`src/rtl/e_digit_streamer.sv`:
```
// Streams a captured base-10000 result as ASCII: integer digits, '.', zero-padded
// fraction limbs (most significant first), then a newline carrying tx_last.
module e_digit_streamer #(
    parameter int WORDS = 32
) (
    input  logic                 clk,
    input  logic                 rst,
    input  logic                 in_valid,
    input  logic [16*WORDS-1:0]  in_data,
    output logic                 busy,
    output logic [7:0]           tx_data,
    output logic                 tx_valid,
    input  logic                 tx_ready,
    output logic                 tx_last,
    output logic                 limb_err,
    output logic [2:0]           fsm_state
);

    // Byte handshake: a byte moves when tx_valid && tx_ready at a posedge. Once
    // tx_valid is raised, tx_data/tx_last/tx_valid hold until that transfer;
    // when tx_valid is low, tx_data and tx_last are zero.

    localparam logic [2:0] IDLE      = 3'd0;
    localparam logic [2:0] CONV      = 3'd1;
    localparam logic [2:0] SEND_INT  = 3'd2;
    localparam logic [2:0] SEND_DOT  = 3'd3;
    localparam logic [2:0] SEND_FRAC = 3'd4;
    localparam logic [2:0] SEND_NL   = 3'd5;

    localparam int IDX_W = (WORDS > 1) ? $clog2(WORDS) : 1;
    localparam logic [IDX_W-1:0] IDX_INT      = IDX_W'(WORDS - 1);
    localparam logic [IDX_W-1:0] IDX_FRAC_TOP = IDX_W'((WORDS > 1) ? WORDS - 2 : 0);

    logic [2:0]            state;
    logic [16*WORDS-1:0]   data_q;
    logic [IDX_W-1:0]      idx;
    logic [15:0]           rem;
    logic [1:0]            pos;
    logic [3:0]            dig [4];
    logic [1:0]            sp;
    logic                  bad_q;
    logic                  int_q;

    logic                  hs;
    logic [IDX_W-1:0]      load_idx;
    logic [15:0]           load_val;
    logic [15:0]           int_limb_in;
    logic [15:0]           cur_weight;

    function automatic logic [15:0] limb_of(input logic [16*WORDS-1:0] d,
                                            input logic [IDX_W-1:0] k);
        logic [15:0] r;
        r = '0;
        for (int i = 0; i < WORDS; i++) begin
            if (k == IDX_W'(i)) r = d[i*16 +: 16];
        end
        return r;
    endfunction

    function automatic logic [15:0] weight(input logic [1:0] p);
        logic [15:0] w;
        case (p)
            2'd0:    w = 16'd1000;
            2'd1:    w = 16'd100;
            2'd2:    w = 16'd10;
            default: w = 16'd1;
        endcase
        return w;
    endfunction

    // First significant digit position of the integer limb; a zero value still
    // shows its last digit.
    function automatic logic [1:0] lead_pos(input logic [3:0] d0, input logic [3:0] d1,
                                            input logic [3:0] d2);
        logic [1:0] p;
        if (d0 != 4'd0)      p = 2'd0;
        else if (d1 != 4'd0) p = 2'd1;
        else if (d2 != 4'd0) p = 2'd2;
        else                 p = 2'd3;
        return p;
    endfunction

    assign int_limb_in = in_data[16*(WORDS-1) +: 16];
    assign load_idx    = (state == SEND_DOT) ? IDX_FRAC_TOP : (idx - IDX_W'(1));
    assign load_val    = limb_of(data_q, load_idx);
    assign cur_weight  = weight(pos);
    assign busy        = (state != IDLE);
    assign fsm_state   = state;
    assign hs          = tx_valid && tx_ready;

    always_comb begin
        tx_valid = 1'b0;
        tx_data  = 8'h00;
        tx_last  = 1'b0;
        case (state)
            SEND_INT, SEND_FRAC: begin
                tx_valid = 1'b1;
                tx_data  = bad_q ? 8'h3F : (8'h30 + {4'd0, dig[sp]});
            end
            SEND_DOT: begin
                tx_valid = 1'b1;
                tx_data  = 8'h2E;
            end
            SEND_NL: begin
                tx_valid = 1'b1;
                tx_data  = 8'h0A;
                tx_last  = 1'b1;
            end
            default: begin
                tx_valid = 1'b0;
            end
        endcase
    end

    always_ff @(posedge clk) begin
        if (rst) begin
            state    <= IDLE;
            data_q   <= '0;
            idx      <= '0;
            rem      <= '0;
            pos      <= '0;
            sp       <= '0;
            bad_q    <= 1'b0;
            int_q    <= 1'b0;
            limb_err <= 1'b0;
            for (int i = 0; i < 4; i++) dig[i] <= '0;
        end else begin
            case (state)
                IDLE: begin
                    if (in_valid) begin
                        data_q   <= in_data;
                        idx      <= IDX_INT;
                        int_q    <= 1'b1;
                        rem      <= int_limb_in;
                        bad_q    <= (int_limb_in > 16'd9999);
                        limb_err <= (int_limb_in > 16'd9999);
                        pos      <= '0;
                        for (int i = 0; i < 4; i++) dig[i] <= '0;
                        state    <= CONV;
                    end
                end

                // One subtraction or one position step per cycle: worst case
                // 9 subtractions plus one step for each of the four positions.
                CONV: begin
                    if (bad_q || (pos == 2'd3 && rem < cur_weight)) begin
                        if (int_q) begin
                            sp    <= bad_q ? 2'd3 : lead_pos(dig[0], dig[1], dig[2]);
                            state <= SEND_INT;
                        end else begin
                            sp    <= 2'd0;
                            state <= SEND_FRAC;
                        end
                    end else if (rem >= cur_weight) begin
                        rem      <= rem - cur_weight;
                        dig[pos] <= dig[pos] + 4'd1;
                    end else begin
                        pos <= pos + 2'd1;
                    end
                end

                SEND_INT: begin
                    if (hs) begin
                        if (sp == 2'd3) state <= SEND_DOT;
                        else            sp    <= sp + 2'd1;
                    end
                end

                SEND_DOT: begin
                    if (hs) begin
                        if (WORDS == 1) begin
                            state <= SEND_NL;
                        end else begin
                            idx      <= load_idx;
                            int_q    <= 1'b0;
                            rem      <= load_val;
                            bad_q    <= (load_val > 16'd9999);
                            limb_err <= limb_err | (load_val > 16'd9999);
                            pos      <= '0;
                            for (int i = 0; i < 4; i++) dig[i] <= '0;
                            state    <= CONV;
                        end
                    end
                end

                SEND_FRAC: begin
                    if (hs) begin
                        if (sp != 2'd3) begin
                            sp <= sp + 2'd1;
                        end else if (idx == '0) begin
                            state <= SEND_NL;
                        end else begin
                            idx      <= load_idx;
                            rem      <= load_val;
                            bad_q    <= (load_val > 16'd9999);
                            limb_err <= limb_err | (load_val > 16'd9999);
                            pos      <= '0;
                            for (int i = 0; i < 4; i++) dig[i] <= '0;
                            state    <= CONV;
                        end
                    end
                end

                SEND_NL: begin
                    if (hs) state <= IDLE;
                end

                default: state <= IDLE;
            endcase
        end
    end

endmodule

```
`config.mk`:
```
export PLATFORM = ihp-sg13g2
export DESIGN_NAME = e_digit_streamer
export DESIGN_NICKNAME = d
export VERILOG_FILES = /design/src/rtl/e_digit_streamer.sv
export SDC_FILE = /design/constraint.sdc
export NUM_CORES = 2
export LEC_CHECK = 0
export BUFFER_PORTS_ARGS = -buffer_cell sg13g2_buf_2
export CAP_MARGIN = 20
export CORE_MARGIN = 20
export CORE_UTILIZATION = 25
export CTS_CLUSTER_SIZE = 7
export DETAILED_ROUTE_END_ITERATION = 8
export HOLD_SLACK_MARGIN = 0.08
export SYNTH_ARGS = -nofsm -noshare
export SYNTH_HDL_FRONTEND = slang
export SYNTH_SLANG_ARGS = --single-unit
```
`constraint.sdc`:
```
create_clock -name clk -period 2.2 [get_ports clk]
set_input_delay 0.22 -clock clk [delete_from_list [all_inputs] [get_ports clk]]
set_output_delay 0.22 -clock clk [all_outputs]
set_load 0.01 [all_outputs]
```
==> results.tsv <==
metric	value	unit
drv_fanout	1	
drtIter0Drc	3388	
ioPinCount	531	
port_buffers	528	
grt_pass1_wl	300	mm
insertion_delay	0.38	ns
min_path_type	reg -> reg	
slew_violations	0	
coreArea	215000	um2
p_leak	9040	nW
area_growth	45.1	%
worst_setup_path_start_kind	flop	
die_y	506	um
outcome	finished, violations left	
syn_area_per_cell	15.5	um2
nWellTaps	0	
grt_overflow	0	
rsz0062_at_grt	yes	
path_class	reg -> reg	
drive_gt1_frac	0.162	
min_delay_path_depth	2	
post-route-period-util	0.997	
final_net_count	5995	
skew	0.0451	ns
numCtsBuffers	98	
violations	max-fanout violations	
wl_metal4	22.9	mm
initial_core_util	0.253	
dp_hpwl	184	mm
fin_cells	5503	
wirelength	222	mm
layout_commonest_cell	nand2_1	
clk_pin_slew	0.02	ns
highest_layer	Metal5	
firstDrtPassIters	5	
wl_metal3	97.3	mm
cts_root_buffer	buf_16	
seq_area_frac_synth	0.507	
post-route-min-period	2.19	ns
metal2Wirelength	101	mm
synthCells	3514	
numClockSinks	563	
fmax	0.456	GHz
placed_cells	4833	
grt_use_total	0.108	
final-setup-viol-count	0	
hold_ws	0.298	ns
row_count	122	
grt_pass1_vias	33400	
maxCapViolCount	0	
ff2ff_path_depth	15	
synthDistinctLibCells	45	
ys.flop_type	dfrbpq_1	
layout_common_cells	1129 x nand2_1, 639 x buf_2, 602 x a21oi_1, 563 x tiehi, 557 x dfrbpq_1	
worstMarginPinSlew	0.386	ns
cp_data_required_time	2.42	ns
slew_headroom	0.846	
yosys_warnings	1	
die_w	506	um
cts-htree-levels	4	
cts_tree	done	
cp_max_fo	7	
finalHoldViolations	0	
antenna_found_initial	24	
viasPerCell	6.24	
die_area	256000	um2
final_antenna_net_count	0	
routedWlPerCell	40.4	um
clockBufferDepth	3	
vias	34300	
drc	0	
peakVddDrop	22.4	mV
end_kind	flop	
p_per_area	498	nW/um2
grt_max_degree	17	
arrival	2.42	ns
ys_ff_latch	563	
gp_congestion	0.617	
synth_area	54400	um2
-- cells by family after synthesis --
group / synth area share
AOI/OAI and AO/OA: 0.162
xor gates and xnor gates: 0.00481
buffers and inverters: 0.0708
DFF: 0.507
muxes: 0.0257
other: 0.000267
and+or+nand+nor: 0.229
-- path summary, 6_finish.rpt --
path                  to          from  slack, ns
max                bad_q  fsm_state[2]      0.008
min          data_q[124]   data_q[124]       0.30
max reg2reg        bad_q  fsm_state[2]      0.008
min reg2reg  data_q[124]   data_q[124]       0.30
-- cell usage after synthesis (27+ instances only) --
cell type  instances  area, um2
a22oi_1          149       1620
buf_2             56        508
buf_1            223       1620
buf_8             30        708
nand3_1           65        590
a21oi_1          605       5490
o21ai_1           97        880
buf_4             36        523
and2_1            71        644
nor2_1            75        544
nand4_1           43        468
mux2_1            56       1020
dfrbpq_1         563      27600
nor3_1            32        290
nor2b_1           27        245
inv_1             38        207
nand2_1         1129       8190
a221oi_1          40        581
-- routing by layer --
metal | track usage | vias up
Metal5 | 0.000327 | -
Metal4 | 0.0177 | 126
Metal3 | 0.172 | 2139
Metal2 | 0.251 | 16300
Metal1 | - | 15800
-- registers in the layout (all words and copies together), names as in the netlist, named ones only --
name,cells
data_q,512
limb_err,1
fsm_state,3
sp,2
idx,5
dig,16
pos,2
rem,16
int_q,1
bad_q,1
-- repair_timing --
action | CTS | global route
hold endpoints to repair | 517 | 0
resized for setup | 18 | 95
setup buffers | 3 | 28
hold buffers | 515 | 0
endpoints found under the setup margin | 11 | 16
pin swaps | 9 | 58
-- report_power, final --
group	switching, mW	internal, mW
clock	3.55	7.45
combinational	6.67	4.22
sequential	1.07	16.3
-- layout make-up --
class	count	area, um2
Fill cell	13600	136000
Sequential cell	563	27600
Multi-Input combinational cell	2558	23100
Timing Repair Buffer	1653	18700
Clock buffer	113	5130
Tie cell	565	4100
Inverter	40	221
Antenna cell	8	43.5
Clock inverter	3	18.1
-- critical path, cell delays in order, from the launching register on --
cell      delay (ns)
dfrbpq_2        0.18
nand3b_1        0.11
buf_4           0.12
buf_16          0.08
buf_16          0.07
buf_8           0.07
and2_2          0.10
buf_8           0.09
buf_1           0.07
a22oi_1         0.28
o21ai_1         0.19
nor4_2          0.22
buf_2           0.13
nand4_1         0.12
a21oi_2         0.11
o21ai_1         0.08
-- per-stage QoR --
stage / cell area [um2] / worst slack (ns) / utilization / setup TNS, ns / total power, mW
after floorplan: 58500 / 0.446 / - / 0 / 23.1
after global placement: 64500 / -0.210 / 0.300 / -0.568 / 26.8
after detailed placement: 64500 / -0.136 / 0.300 / -0.398 / 26.9
after CTS: 78200 / 0.00133 / 0.364 / 0 / 38.6
after global routing: 78900 / -0.156 / 0.367 / -1.06 / 40.4
final: 78900 / 0.00758 / 0.367 / 0 / 39.3
Power figures use the tool's default switching activity.
